### config.mk
export PLATFORM = asap7
export DESIGN_NAME = fp_divsqrt_allocator
export DESIGN_NICKNAME = d
export VERILOG_FILES = /design/src/rtl/fp_divsqrt_allocator_pkg.sv /design/src/rtl/fp_divsqrt_rr_picker.sv /design/src/rtl/fp_divsqrt_allocator.sv
export SDC_FILE = /design/constraint.sdc
export NUM_CORES = 1
export LEC_CHECK = 0
export BUFFER_PORTS_ARGS = -buffer_cell BUFx2_ASAP7_75t_R
export CAP_MARGIN = 20
export CORE_AREA = 1 1 8.3 10
export CORNER = TC
export CTS_CLUSTER_DIAMETER = 40
export CTS_CLUSTER_SIZE = 28
export DETAILED_ROUTE_END_ITERATION = 16
export DIE_AREA = 0 0 9.3 11
export HOLD_SLACK_MARGIN = 8.0
export PLACE_DENSITY = 0.78
export SYNTH_ARGS = -nofsm -noshare
export SYNTH_HDL_FRONTEND = slang
export SYNTH_SLANG_ARGS = --single-unit
### constraint.sdc
# times in ps, capacitances in fF
create_clock -name clk -period 630 [get_ports clk]
set_clock_uncertainty 5 [all_clocks]
set_input_delay 31.5 -clock clk [delete_from_list [all_inputs] [get_ports clk]]
set_output_delay 31.5 -clock clk [all_outputs]
set_load 0.5 [all_outputs]
### src/rtl/fp_divsqrt_allocator_pkg.sv
// Shared types and the flush-range test for the FP div/sqrt unit allocator.
package fp_divsqrt_allocator_pkg;

    localparam int ALLOC_NUM_UNITS = 2;
    localparam int ALLOC_TAG_W     = 7;
    localparam int ALLOC_UIDX_W    = (ALLOC_NUM_UNITS > 1) ? $clog2(ALLOC_NUM_UNITS) : 1;

    typedef logic [ALLOC_UIDX_W-1:0] fp_divsqrt_unit_index_path_t;

    typedef struct packed {
        logic                   owned;
        logic [ALLOC_TAG_W-1:0] tag;
    } fp_divsqrt_alloc_entry_t;

    // Circular active-list range [head, tail); head == tail is empty.
    function automatic logic in_flush_range(input logic [ALLOC_TAG_W-1:0] tag,
                                            input logic [ALLOC_TAG_W-1:0] head,
                                            input logic [ALLOC_TAG_W-1:0] tail);
        logic hit;
        hit = 1'b0;
        if (head < tail)
            hit = (tag >= head) && (tag < tail);
        else if (head > tail)
            hit = (tag >= head) || (tag < tail);
        return hit;
    endfunction

endpackage

### src/rtl/fp_divsqrt_rr_picker.sv
// Rotating-priority lane scan: gives each lane its scan position and its rank
// among the requesting lanes, starting at rr_ptr.
module fp_divsqrt_rr_picker
    import fp_divsqrt_allocator_pkg::*;
#(
    parameter  int NUM_REQ = 2,
    localparam int PTR_W   = (NUM_REQ > 1) ? $clog2(NUM_REQ) : 1
) (
    input  logic [PTR_W-1:0]               rr_ptr,
    input  logic [NUM_REQ-1:0]             req,
    output logic [NUM_REQ-1:0][PTR_W-1:0]  pos,
    output logic [NUM_REQ-1:0][PTR_W:0]    rank
);

    function automatic int scan_pos(input int lane, input logic [PTR_W-1:0] ptr);
        return (lane + NUM_REQ - int'(ptr)) % NUM_REQ;
    endfunction

    // NOTE: every output gets a default before the loops so no latch is inferred.
    always_comb begin
        pos  = '0;
        rank = '0;
        for (int i = 0; i < NUM_REQ; i++) begin
            int cnt;
            cnt    = 0;
            pos[i] = PTR_W'(scan_pos(i, rr_ptr));
            for (int j = 0; j < NUM_REQ; j++) begin
                if (req[j] && (scan_pos(j, rr_ptr) < scan_pos(i, rr_ptr)))
                    cnt = cnt + 1;
            end
            rank[i] = (PTR_W + 1)'(cnt);
        end
    end

endmodule

### src/rtl/fp_divsqrt_allocator.sv
// Round-robin allocator of a pool of FP div/sqrt units to issue lanes.
// Optional FP_DIVSQRT_ALLOC_STATS_EN adds saturating grant/stall counters.
module fp_divsqrt_allocator
    import fp_divsqrt_allocator_pkg::*;
#(
    parameter  int NUM_REQ   = 2,
    parameter  int NUM_UNITS = ALLOC_NUM_UNITS,
    parameter  int TAG_W     = ALLOC_TAG_W,
    localparam int UIDX_W    = (NUM_UNITS > 1) ? $clog2(NUM_UNITS) : 1
) (
    input  logic                       clk,
    input  logic                       rst,
    input  logic [NUM_REQ-1:0]         req_valid,
    input  logic [NUM_REQ*TAG_W-1:0]   req_tag,
    output logic [NUM_REQ-1:0]         grant,
    output logic [NUM_REQ*UIDX_W-1:0]  grant_unit,
    output logic [NUM_UNITS-1:0]       unit_acquire,
    output logic [NUM_UNITS*TAG_W-1:0] unit_tag,
    input  logic [NUM_UNITS-1:0]       unit_release,
    input  logic                       flush_valid,
    input  logic                       flush_all,
    input  logic [TAG_W-1:0]           flush_head,
    input  logic [TAG_W-1:0]           flush_tail,
    output logic [NUM_UNITS-1:0]       unit_owned,
    output logic [UIDX_W:0]            free_count
`ifdef FP_DIVSQRT_ALLOC_STATS_EN
   ,output logic [31:0]                stat_grants,
    output logic [31:0]                stat_stalls
`endif
);

    localparam int PTR_W = (NUM_REQ > 1) ? $clog2(NUM_REQ) : 1;
    localparam int CNT_W = UIDX_W + 1;

    fp_divsqrt_alloc_entry_t entry_q [NUM_UNITS];

    logic [PTR_W-1:0]              rr_ptr;
    logic [PTR_W-1:0]              rr_ptr_next;
    logic [NUM_REQ-1:0]            eligible;
    logic [NUM_REQ-1:0][PTR_W-1:0] lane_pos;
    logic [NUM_REQ-1:0][PTR_W:0]   lane_rank;
    logic [NUM_UNITS-1:0]          unit_free;
    logic [NUM_UNITS-1:0]          flush_hit;
    logic [CNT_W-1:0]              free_total;
    logic [CNT_W-1:0]              free_rank [NUM_UNITS];

    // A unit freed this cycle only becomes grantable next cycle: no bypass.
    always_comb begin
        unit_free  = '0;
        unit_owned = '0;
        free_total = '0;
        for (int u = 0; u < NUM_UNITS; u++) begin
            unit_owned[u] = entry_q[u].owned;
            unit_free[u]  = ~entry_q[u].owned;
            free_rank[u]  = free_total;
            if (unit_free[u])
                free_total = free_total + CNT_W'(1);
        end
    end

    assign free_count = free_total;

    always_comb begin
        flush_hit = '0;
        eligible  = '0;
        for (int u = 0; u < NUM_UNITS; u++)
            flush_hit[u] = flush_valid && entry_q[u].owned &&
                           (flush_all || in_flush_range(entry_q[u].tag, flush_head, flush_tail));
        for (int i = 0; i < NUM_REQ; i++)
            eligible[i] = !rst && req_valid[i] &&
                          !(flush_valid && (flush_all ||
                            in_flush_range(req_tag[i*TAG_W +: TAG_W], flush_head, flush_tail)));
    end

    fp_divsqrt_rr_picker #(
        .NUM_REQ (NUM_REQ)
    ) u_picker (
        .rr_ptr (rr_ptr),
        .req    (eligible),
        .pos    (lane_pos),
        .rank   (lane_rank)
    );

    // The k-th eligible lane in scan order takes the k-th lowest free unit.
    always_comb begin
        grant        = '0;
        grant_unit   = '0;
        unit_acquire = '0;
        unit_tag     = '0;
        for (int i = 0; i < NUM_REQ; i++) begin
            if (eligible[i] && (int'(lane_rank[i]) < int'(free_total))) begin
                grant[i] = 1'b1;
                for (int u = 0; u < NUM_UNITS; u++) begin
                    if (unit_free[u] && (int'(free_rank[u]) == int'(lane_rank[i]))) begin
                        grant_unit[i*UIDX_W +: UIDX_W] = UIDX_W'(u);
                        unit_acquire[u]                = 1'b1;
                        unit_tag[u*TAG_W +: TAG_W]     = req_tag[i*TAG_W +: TAG_W];
                    end
                end
            end
        end
    end

    always_comb begin
        int last_pos;
        last_pos    = -1;
        rr_ptr_next = rr_ptr;
        for (int i = 0; i < NUM_REQ; i++) begin
            if (grant[i] && (int'(lane_pos[i]) > last_pos)) begin
                last_pos    = int'(lane_pos[i]);
                rr_ptr_next = PTR_W'((i + 1) % NUM_REQ);
            end
        end
    end

    // NOTE: the entry array is a handful of flops, so it is reset like any
    // other state; it is not a RAM and must come up unowned.
    always_ff @(posedge clk) begin
        if (rst) begin
            rr_ptr <= '0;
            for (int u = 0; u < NUM_UNITS; u++)
                entry_q[u] <= '0;
        end else begin
            // NOTE: sequential state uses non-blocking assignments only.
            rr_ptr <= rr_ptr_next;
            for (int u = 0; u < NUM_UNITS; u++) begin
                if (unit_acquire[u]) begin
                    entry_q[u].owned <= 1'b1;
                    entry_q[u].tag   <= unit_tag[u*TAG_W +: TAG_W];
                end else if (unit_release[u] || flush_hit[u]) begin
                    entry_q[u].owned <= 1'b0;
                end
            end
        end
    end

`ifdef FP_DIVSQRT_ALLOC_STATS_EN
    logic [32:0] grants_sum;
    logic        any_stall;

    assign grants_sum = {1'b0, stat_grants} + 33'($countones(grant));
    assign any_stall  = |(req_valid & ~grant);

    always_ff @(posedge clk) begin
        if (rst) begin
            stat_grants <= '0;
            stat_stalls <= '0;
        end else begin
            stat_grants <= grants_sum[32] ? '1 : grants_sum[31:0];
            if (any_stall && (stat_stalls != '1))
                stat_stalls <= stat_stalls + 32'd1;
        end
    end
`endif

endmodule
==> flow_metrics.tcl, run 1 <==
set metrics [dict create \
    hold_ws_ps 13.2 \
    cts_resized 0 \
    finalSetupTns_ps 0 \
    initial_utilization_pct 50.9 \
    core-area_um2 64.5 \
    reg2reg_slack_ps 280 \
    yosysWarningCount 1 \
    power_leakage_nw 28.5 \
    slew_viol_final 0 \
    reg2reg_from "entry_q[0][0]" \
    r2r_cells 10 \
    critPathCaptureType "primary output" \
    drv_cap 0 \
    ioPinCount 60 \
    port_buffers 59 \
    rsz0062_at_grt "false" \
    max_freq_mhz 2140 \
    rows 33 \
    cts_sinks 17 \
    via_per_inst 7.35 \
    drive_gt1_share_pct 44.6 \
    status "finished, final reports clean" \
    grt_util_all_layers_pct 8.94 \
    avgRoutedWirePerCell_um 2.01 \
    area_growth_pct 11.0 \
    hold_depth 3 \
    die-area_um2 102 \
    min_to "entry_q[0][7]" \
    grt_max_degree 17 \
    hpwl_um 633 \
    postCtsSetupBuffers 0 \
    fin_crit_sh_pct 74.2 \
    final_nets 351 \
    path_clk_slew_ps 32 \
    insertedDiodeCount 0 \
    syn_area_per_cell_um2 0.115 \
    drt-total-wl_um 763 \
    root_buffer "BUFx2" \
    ys_types 40 \
    fin_crit_ps 467 \
    ctsHoldBuffers 1 \
    hold_path_class "primary input to flop" \
    worstMarginPinSlew_ps 104 \
    htreeDepth 1 \
    fin_util_pct 56.5 \
    grt_overflow 0 \
    grt_pass1_vias 2534 \
    yosys.area.top_type "DFFHQNx1" \
    slew_headroom_pct 67.5 \
    die_height_um 11 \
    synth_area_um2 32.8 \
    ys_ff_latch 17 \
    cts_tree "done" \
    synth_area_leaders "DFFHQNx1, AO21x1, AO32x1, MAJx2, INVx1" \
    nFillCells 404 \
    cp-start-kind "primary input" \
    clk_path_buf_depth 2 \
    grt_pass1_wl_um 1210 \
    post-route-drc-count 0 \
    p_per_area_mw_per_mm2 4490 \
    synth.top_cell.area_share_pct 15.1 \
    crit_required_ps 594 \
    finalSetupViolCount 0 \
    ir_drop_mv 1.44 \
    numCtsBuffers 3 \
    ant_nets 0 \
    synth_nets 322 \
    drt_iter0_markers 66 \
    drt_pass1_iterations 3 \
    netlist_instances 286 \
    hold_violations 0 \
    crit_arrival_ps 431 \
    clk_latency_ps 46 \
    critPathMaxFanout 16 \
    dr_total_vias 2794 \
    hold_start "flush_valid" \
    die_x_um 9.30 \
    critical_path_class "primary input to primary output" \
    gp_congestion 0.546 \
    ys_seq_area_share_pct 15.1 \
    reg2reg_to "entry_q[0][7]" \
    total_power_mw 0.164 \
]
==> state kept, by name, indices dropped and copies added (netlist names) <==
signal	count
rr_ptr	1
entry_q	16
==> through the flow <==
stage	std cells	setup WS, ps	instance area, µm²
final	380	163	36.4
after global routing	380	150	36.4
after CTS	380	165	36.4
after detailed placement	375	163	35.9
after global placement	375	170	35.9
after floorplan	286	228	32.8
==> how the worst max path moves through the flow <==
stage	slack (ps)	from	end	cells after the start
2_1_floorplan	228	flush_head[3]	entry_q[1][0]	12
3_3_place_gp	170	flush_head[5]	entry_q[1][1]	11
3_5_place_dp	163	flush_head[5]	entry_q[1][0]	11
4_1_cts	165	flush_head[5]	unit_acquire[1]	11
5_1_grt	150	flush_head[5]	unit_acquire[1]	11
6_report	163	flush_head[5]	unit_acquire[1]	11
==> per-layer routing <==
metal,vias up,wire length (µm),track usage [%]
M7,-,0,0
M3,180,399,19.6
M6,0,0,0
M5,0,19,1.39
M1,1085,-,-
M2,1502,268,18.9
M4,27,75,3.06
==> critical path, cell delays in order <==
cell      delay (ps)
BUFx2             34
XNOR2x1           32
OA211x2           33
AO21x1            17
OA31x2            37
AOI211x1          21
OR4x1             77
OA211x2           73
AND2x4            27
OR2x2             25
BUFx2             19
==> report_power, final <==
part	internal [mW]	switching [mW]	total, mW
logic	0.0470	0.0406	0.0876
clock network	0.0116	0.0108	0.0224
registers	0.0438	0.00971	0.0536
total	0.102	0.0611	0.164
==> cells by family after synthesis <==
logic type               after synthesis  share of synthesized area [%]
flip-flops                            17                           15.1
adder cells (fa/ha/maj)               16                           6.40
XOR/XNOR                              13                           6.45
buffers and inverters                 74                           14.5
AND/OR/NAND/NOR                       41                           12.0
AO/OA/AOI/OAI                        125                           45.5
==> layout make-up <==
cell class | count | area (µm²) | area share (%)
timing repair buffer | 60 | 4.37 | 12.0
inverter | 38 | 1.66 | 4.57
multi-input combinational | 195 | 23.1 | 63.4
sequential | 17 | 4.96 | 13.6
tap | 66 | 1.92 | 5.29
clock buffer | 4 | 0.423 | 1.16
==> synthesized netlist by cell type <==
cell type / count
OR3x1: 3
INVx1: 38
AO32x1: 20
AO22x1: 11
AO221x1: 3
OAI22x1: 1
BUFx6f: 4
OA211x2: 11
AO21x2: 1
AOI211x1: 4
AO211x2: 1
NOR2x2: 1
NOR3x1: 2
XNOR2x1: 2
OAI21x1: 9
XNOR2x2: 9
NAND2x1: 9
DFFHQNx1: 17
AND4x1: 1
BUFx4f: 1
OR5x1: 1
OA22x2: 2
AO31x2: 3
NOR2x1: 6
BUFx3: 10
AND3x1: 3
OR2x2: 5
AND2x2: 7
OR4x1: 2
OA222x2: 1
AOI21x1: 4
AND2x4: 1
AOI22x1: 4
OA21x2: 13
BUFx2: 21
OA221x2: 2
XOR2x2: 2
MAJx2: 16
AO21x1: 34
OA31x2: 1
==> placed cells by master, fill, tap and decap left out, types with 6 or more instances in the layout <==
cell type | synthesis | layout
BUFx2 | 21 | 63
INVx1 | 38 | 38
AO21x1 | 34 | 34
AO32x1 | 20 | 20
DFFHQNx1 | 17 | 17
MAJx2 | 16 | 16
OA21x2 | 13 | 13
OA211x2 | 11 | 11
AO22x1 | 11 | 11
OAI21x1 | 9 | 9
XNOR2x2 | 9 | 9
NAND2x1 | 9 | 9
AND2x2 | 7 | 7
NOR2x1 | 6 | 6
(Power assumes the default switching activity.)
==> run 2, diff against run 1 <==
--- a/config.mk
+++ b/config.mk
@@ -5,16 +5,17 @@
 export SDC_FILE = /design/constraint.sdc
 export NUM_CORES = 1
 export LEC_CHECK = 0
+export ABC_AREA = 1
 export BUFFER_PORTS_ARGS = -buffer_cell BUFx2_ASAP7_75t_R
 export CAP_MARGIN = 20
-export CORE_AREA = 1 1 8.3 10
+export CORE_AREA = 1 1 9.7 11.6
 export CORNER = TC
 export CTS_CLUSTER_DIAMETER = 40
 export CTS_CLUSTER_SIZE = 28
 export DETAILED_ROUTE_END_ITERATION = 16
-export DIE_AREA = 0 0 9.3 11
+export DIE_AREA = 0 0 10.7 12.6
 export HOLD_SLACK_MARGIN = 8.0
-export PLACE_DENSITY = 0.78
+export PLACE_DENSITY = 0.79
 export SYNTH_ARGS = -nofsm -noshare
 export SYNTH_HDL_FRONTEND = slang
 export SYNTH_SLANG_ARGS = --single-unit
==> constraint.sdc (replaced) <==
# times in ps, capacitances in fF
create_clock -name clk -period 420 [get_ports clk]
set_clock_uncertainty 5 [all_clocks]
set_input_delay 21 -clock clk [delete_from_list [all_inputs] [get_ports clk]]
set_output_delay 21 -clock clk [all_outputs]
set_load 0.5 [all_outputs]
==> run 2 against run 1 <==
Worst hold slack lost 3.3 ps. Cell count up 52%. Critical path type unchanged. Critical endpoint is now unit_tag[13]. Die area increased by 32%. Global-route usage up 0.85 points. Critical path depth up 5. Largest cell class unchanged. Flip-flop and latch count is the same.
==> flow_metrics.tcl, run 2 <==
set metrics [dict create \
    numCtsBuffers 3 \
    post-route-cell-area_um2 53.6 \
    hold_violations 0 \
    synthArstFlopShare_pct 0 \
    largest_register_ffs 16 \
    slew_viol_final 0 \
    post_dp_cell_area_um2 51.1 \
    worstMarginPinSlew_ps 97.4 \
    power_leakage_nw 41.4 \
    ys_ff_latch 17 \
    die_x_um 10.7 \
    avgRoutedWirePerCell_um 1.85 \
    synth_area_leaders "NOR2x1, OAI21x1, DFFHQNx1, NAND2x1, AOI21x1" \
    grt_pass1_vias 3634 \
    final_nets 537 \
    reg.largest.list "entry_q: 16 flops, rr_ptr: 1 flops" \
    grt_max_degree 12 \
    final-instance-count-excl-fill 576 \
    initial_utilization_pct 52.8 \
    root_buffer "BUFx2" \
    layout_commonest_cell "BUFx2" \
    port_buffers 59 \
    cp-start-kind "primary input" \
    drt_pass1_iterations 4 \
    hpwl_um 907 \
    finalSetupTns_ps 0 \
    finalSetupViolCount 0 \
    synth.top_cell.area_share_pct 13.6 \
    grt_overflow 0 \
    hold_start "req_tag[4]" \
    crit_required_ps 394 \
    regMostFlops "entry_q" \
    layout.cells.most_common_list "BUFx2, NOR2x1, INVx1, OAI21x1, NAND2x1" \
    yosys-top-cells-count "NOR2x1, INVx1, OAI21x1" \
    ys_seq_area_share_pct 10.6 \
    total_power_mw 0.227 \
    critical_path_class "primary input to primary output" \
    max_freq_mhz 2470 \
    dr_wl_m4_um 101 \
    drt-total-wl_um 1060 \
    wirelength_m2_um 365 \
    die_height_um 12.6 \
    grt_pass1_wl_um 1740 \
    clk_path_buf_depth 2 \
    clk_latency_ps 46 \
    drt_iter0_markers 41 \
    rows 38 \
    yosysWarningCount 1 \
    via_per_inst 6.45 \
    core-area_um2 88.6 \
    synth_area_um2 46.8 \
    htreeDepth 1 \
    drive_gt1_share_pct 31.2 \
    yosysMostFrequentCell "NOR2x1" \
    insertedDiodeCount 0 \
    post-route-drc-count 0 \
    critPathMaxFanout 9 \
    ioPinCount 60 \
    gp_congestion 0.581 \
    cts_tree "done" \
    fin_util_pct 60.5 \
    reg2reg_from "entry_q[0][7]" \
    wl_m3_um 564 \
    ant_nets 0 \
    grt_util_all_layers_pct 9.79 \
    hold_path_class "primary input to flop" \
    synth_nets 467 \
    place_inst 546 \
    slew_headroom_pct 69.6 \
    synthFlopType "DFFHQNx1" \
    critPathCaptureType "primary output" \
    status "finished, final reports clean" \
    yosys.area.top_type "NOR2x1" \
    critPathLaunch "flush_tail[4]" \
    ys_types 33 \
    fin_crit_ps 404 \
    area_growth_pct 14.6 \
    cts_sinks 17 \
    ir_drop_mv 1.71 \
    fin_crit_sh_pct 96.2 \
    p_per_area_mw_per_mm2 4230 \
    dr_total_vias 3714 \
    netlist_instances 431 \
    drv_cap 0 \
    syn_area_per_cell_um2 0.109 \
    crit_arrival_ps 378 \
    die-area_um2 135 \
    path_clk_slew_ps 29 \
]
[run 2: repair_timing]
action / in CTS / in global routing
resized for setup: 0 / 4
setup buffers: 0 / 6
hold buffers: 20 / 0
endpoints found under the setup margin: 0 / 14
endpoints found under the hold margin: 8 / 0
[run 2: layout make-up]
| cell class | instances | area, µm² |
|---|---|---|
| Multi-Input combinational cell | 307 | 35.2 |
| Timing Repair Buffer | 92 | 7.03 |
| Clock buffer | 4 | 0.292 |
| Tap cell | 76 | 2.22 |
| Inverter | 80 | 3.86 |
| Sequential cell | 17 | 4.96 |
| Fill cell | 496 | 35.1 |
[run 2: layer usage]
metal  global-route usage (%)  part of all wire, %
M2                       21.0                   34
M7                          0                    0
M3                       21.8                   53
M4                       2.38                  9.5
M6                          0                    0
M5                       1.73                  2.9
[run 2: power by group]
| group | leakage (nW) | switching, mW | internal [mW] | total [mW] |
|---|---|---|---|---|
| Clock | 0.273 | 0.0154 | 0.00972 | 0.0252 |
| Sequential | 3.81 | 0.00823 | 0.0559 | 0.0641 |
| Combinational | 37.4 | 0.0829 | 0.0543 | 0.137 |
[run 2: cell families after synthesis]
family | share of synthesized area (%)
xor gates and xnor gates | 6.92
buffers and inverters | 14.1
adders and majority gates | 0.841
AOI/OAI and AO/OA | 36.3
DFF | 10.6
and+or+nand+nor | 31.3
[run 2: stage by stage]
stage | worst slack, ps | hold slack (ps)
3_3_place_gp | 16.7 | 32.7
4_1_cts | 5.34 | 8.08
6_report | 15.9 | 9.96
2_1_floorplan | 66.7 | 10.7
5_1_grt | -0.276 | 8.69
3_5_place_dp | 11.8 | 33.0
[run 2: worst paths after layout]
kind	endpoint	slack [ps]	cells past startpoint
worst min register to register	entry_q[1][5]	52	1
worst min-delay path	entry_q[1][4]	10	3
worst max register to register	entry_q[1][2]	104	8
worst max-delay path	unit_tag[13]	16	16
[run 2: critical path, stage by stage]
cell	delay [ps]
BUFx2	35
INVx4	23
NOR2x1	21
NOR2x1	22
NAND2x1	17
NOR2x1	15
AOI21x1	19
NOR2x1	18
OAI21x1	18
AOI21x1	29
NAND2x1	23
AOI21x1	19
BUFx3	33
AOI22x1	26
INVx1	12
BUFx2	19
==> run 3, diff against run 2 <==
--- a/config.mk
+++ b/config.mk
@@ -6,16 +6,16 @@
 export NUM_CORES = 1
 export LEC_CHECK = 0
 export ABC_AREA = 1
-export BUFFER_PORTS_ARGS = -buffer_cell BUFx2_ASAP7_75t_R
 export CAP_MARGIN = 20
-export CORE_AREA = 1 1 9.7 11.6
+export CORE_AREA = 1 1 14.4 8
 export CORNER = TC
 export CTS_CLUSTER_DIAMETER = 40
 export CTS_CLUSTER_SIZE = 28
 export DETAILED_ROUTE_END_ITERATION = 16
-export DIE_AREA = 0 0 10.7 12.6
+export DIE_AREA = 0 0 15.4 9
+export DONT_BUFFER_PORTS = 1
 export HOLD_SLACK_MARGIN = 8.0
-export PLACE_DENSITY = 0.79
+export PLACE_DENSITY = 0.72
 export SYNTH_ARGS = -nofsm -noshare
 export SYNTH_HDL_FRONTEND = slang
 export SYNTH_SLANG_ARGS = --single-unit
==> run 3 against run 2 <==
Clock-buffer cell count stayed put. Global-route usage is 0.98 points higher. Cell area down 8.9%. First-iteration DRC count grew 98%. Worst hold slack improved by 0.13 ps. Clock power rose by 28%. Non-clock buffer count down 52. Combinational power fell by 14%. Sequential share of layout area increased by 0.91 points. Power decreased by 5.4%. Sequential power about the same. Core utilization decreased by 6.3 points. Critical path type unchanged. Largest power group unchanged.
==> flow_metrics.tcl, run 3 (synthesized netlist as in run 2, its figures left out) <==
set metrics [dict create \
    fin_util_pct 54.2 \
    grt_util_all_layers_pct 10.8 \
    comb_power_share_pct 54.9 \
    cp-start-kind "primary input" \
    critPathLaunch "req_tag[4]" \
    crit_arrival_ps 351 \
    slew_viol_final 0 \
    fin_crit_sh_pct 89.8 \
    pwr-share-clk_pct 15.0 \
    grt_pass1_vias 3387 \
    rows 25 \
    via_per_inst 7.64 \
    hold_path_class "primary input to flop" \
    dr_total_vias 3803 \
    clk_latency_ps 52 \
    power_leakage_nw 36.5 \
    largest_register_ffs 16 \
    rsz0062_at_grt "false" \
    worstMarginPinSlew_ps 99.3 \
    max_freq_mhz 2650 \
    gp_congestion 0.583 \
    ant_nets 0 \
    finalSetupViolCount 0 \
    final_nets 485 \
    drive_gt1_share_pct 23.0 \
    crit_required_ps 394 \
    reg.largest.list "entry_q: 16 flops, rr_ptr: 1 flops" \
    wl_m3_um 453 \
    p_per_area_mw_per_mm2 4390 \
    insertedDiodeCount 0 \
    ir_drop_mv 1.50 \
    slew_headroom_pct 69.0 \
    p_sw_share_pct 44.9 \
    layout.cells.most_common_list "NOR2x1, INVx1, OAI21x1, NAND2x1, BUFx2" \
    critPathCaptureType "primary output" \
    nFillCells 485 \
    numCtsBuffers 3 \
    critPathMaxFanout 6 \
    reg2reg_from "entry_q[0][7]" \
    pre_cts_slack_ps 50.3 \
    initial_utilization_pct 52.0 \
    p_seq_share_pct 30.1 \
    clk_path_buf_depth 2 \
    cts_tree "done" \
    cts_sinks 17 \
    port_buffers 0 \
    regMostFlops "entry_q" \
    hold_ws_ps 10.1 \
    core-area_um2 90.0 \
    finalSetupTns_ps 0 \
    worst_slack_ps 43.0 \
    hold_depth 5 \
    postCtsSetupBuffers 0 \
    hold_violations 0 \
    path_clk_slew_ps 22 \
    die-area_um2 139 \
    status "finished, final reports clean" \
    avgRoutedWirePerCell_um 2.43 \
    drv_cap 0 \
    wirelength_m2_um 459 \
    cts_resized 0 \
    drt_iter0_markers 81 \
    min_to "entry_q[1][7]" \
    critical_path_class "primary input to primary output" \
    power.internal_mw 0.118 \
    root_buffer "BUFx4" \
    dr_wl_m4_um 243 \
    drt-total-wl_um 1210 \
    fin_crit_ps 377 \
    layout_commonest_cell "NOR2x1" \
    hpwl_um 1000 \
    grt_max_degree 12 \
    reg2reg_slack_ps 88 \
    htreeDepth 1 \
    r2r_cells 8 \
    post-route-drc-count 0 \
    reg2reg_to "entry_q[1][1]" \
    grt_pass1_wl_um 1840 \
    die_x_um 15.4 \
    area_growth_pct 4.30 \
    power.switching_mw 0.0962 \
    drt_pass1_iterations 3 \
    grt_overflow 0 \
    ioPinCount 60 \
    die_height_um 9 \
    hold_start "flush_all" \
]
## run 3: cell count changes in the layout (fill, tap and decap cells not counted), sizes merged
cell	delta
BUF	-52
## run 3: cell type report
cell class,instances,area (µm²),area share (%)
clock buffers,4,0.379,0.777
flip-flops and latches,17,4.96,10.2
repair buffers,40,2.95,6.04
multi-input cells,307,35.2,72.2
inverters,80,3.82,7.83
well taps,50,1.46,2.99
## run 3: worst max-delay path by stage
stage	depth (start not counted)	endpoint	slack (ps)
after floorplan	15	entry_q[0][3]	67
after global placement	13	entry_q[0][2]	56
after detailed placement	14	entry_q[0][1]	50
after CTS	15	unit_tag[10]	47
after global routing	15	unit_tag[8]	30
final	15	unit_tag[8]	43
## run 3: routing by layer
layer	up-vias	track usage, %	part of all wire (%)
M7	-	0	0
M6	0	0	0
M5	0	2.20	4.3
M4	47	6.08	20
M3	372	17.7	37
M2	1975	26.4	38
M1	1409	-	-
## run 3: power groups by stage
stage	combinational, mW	sequential, mW	clock (mW)
2_1_floorplan	0.114	0.0638	0
3_3_place_gp	0.107	0.0662	0
3_5_place_dp	0.108	0.0663	0
4_1_cts	0.117	0.0643	0.0318
5_1_grt	0.123	0.0648	0.0331
6_report	0.118	0.0644	0.0322
## run 3: worst max-delay path, stage by stage
cell	delay [ps]
BUFx2	20
INVx3	16
NAND2x1	27
NAND2x1	16
NOR2x1	15
NAND2x1	11
OAI21x1	22
NOR2x1	24
OAI21x1	18
AOI21x1	32
NAND3x1	25
AOI21x1	29
BUFx3	37
AOI22x1	21
INVx1	11
## run 3: stage by stage
stage,power [mW],instances,area [µm²]
2_1_floorplan,0.178,431,46.8
3_3_place_gp,0.174,456,45.7
3_5_place_dp,0.174,456,45.7
4_1_cts,0.213,498,48.8
5_1_grt,0.220,498,48.8
6_report,0.214,498,48.8
## run 3: what timing repair did
item                       4_1_cts  5_1_grt
setup endpoints to repair        0        0
hold buffers                    38        0
hold endpoints to repair        15        0
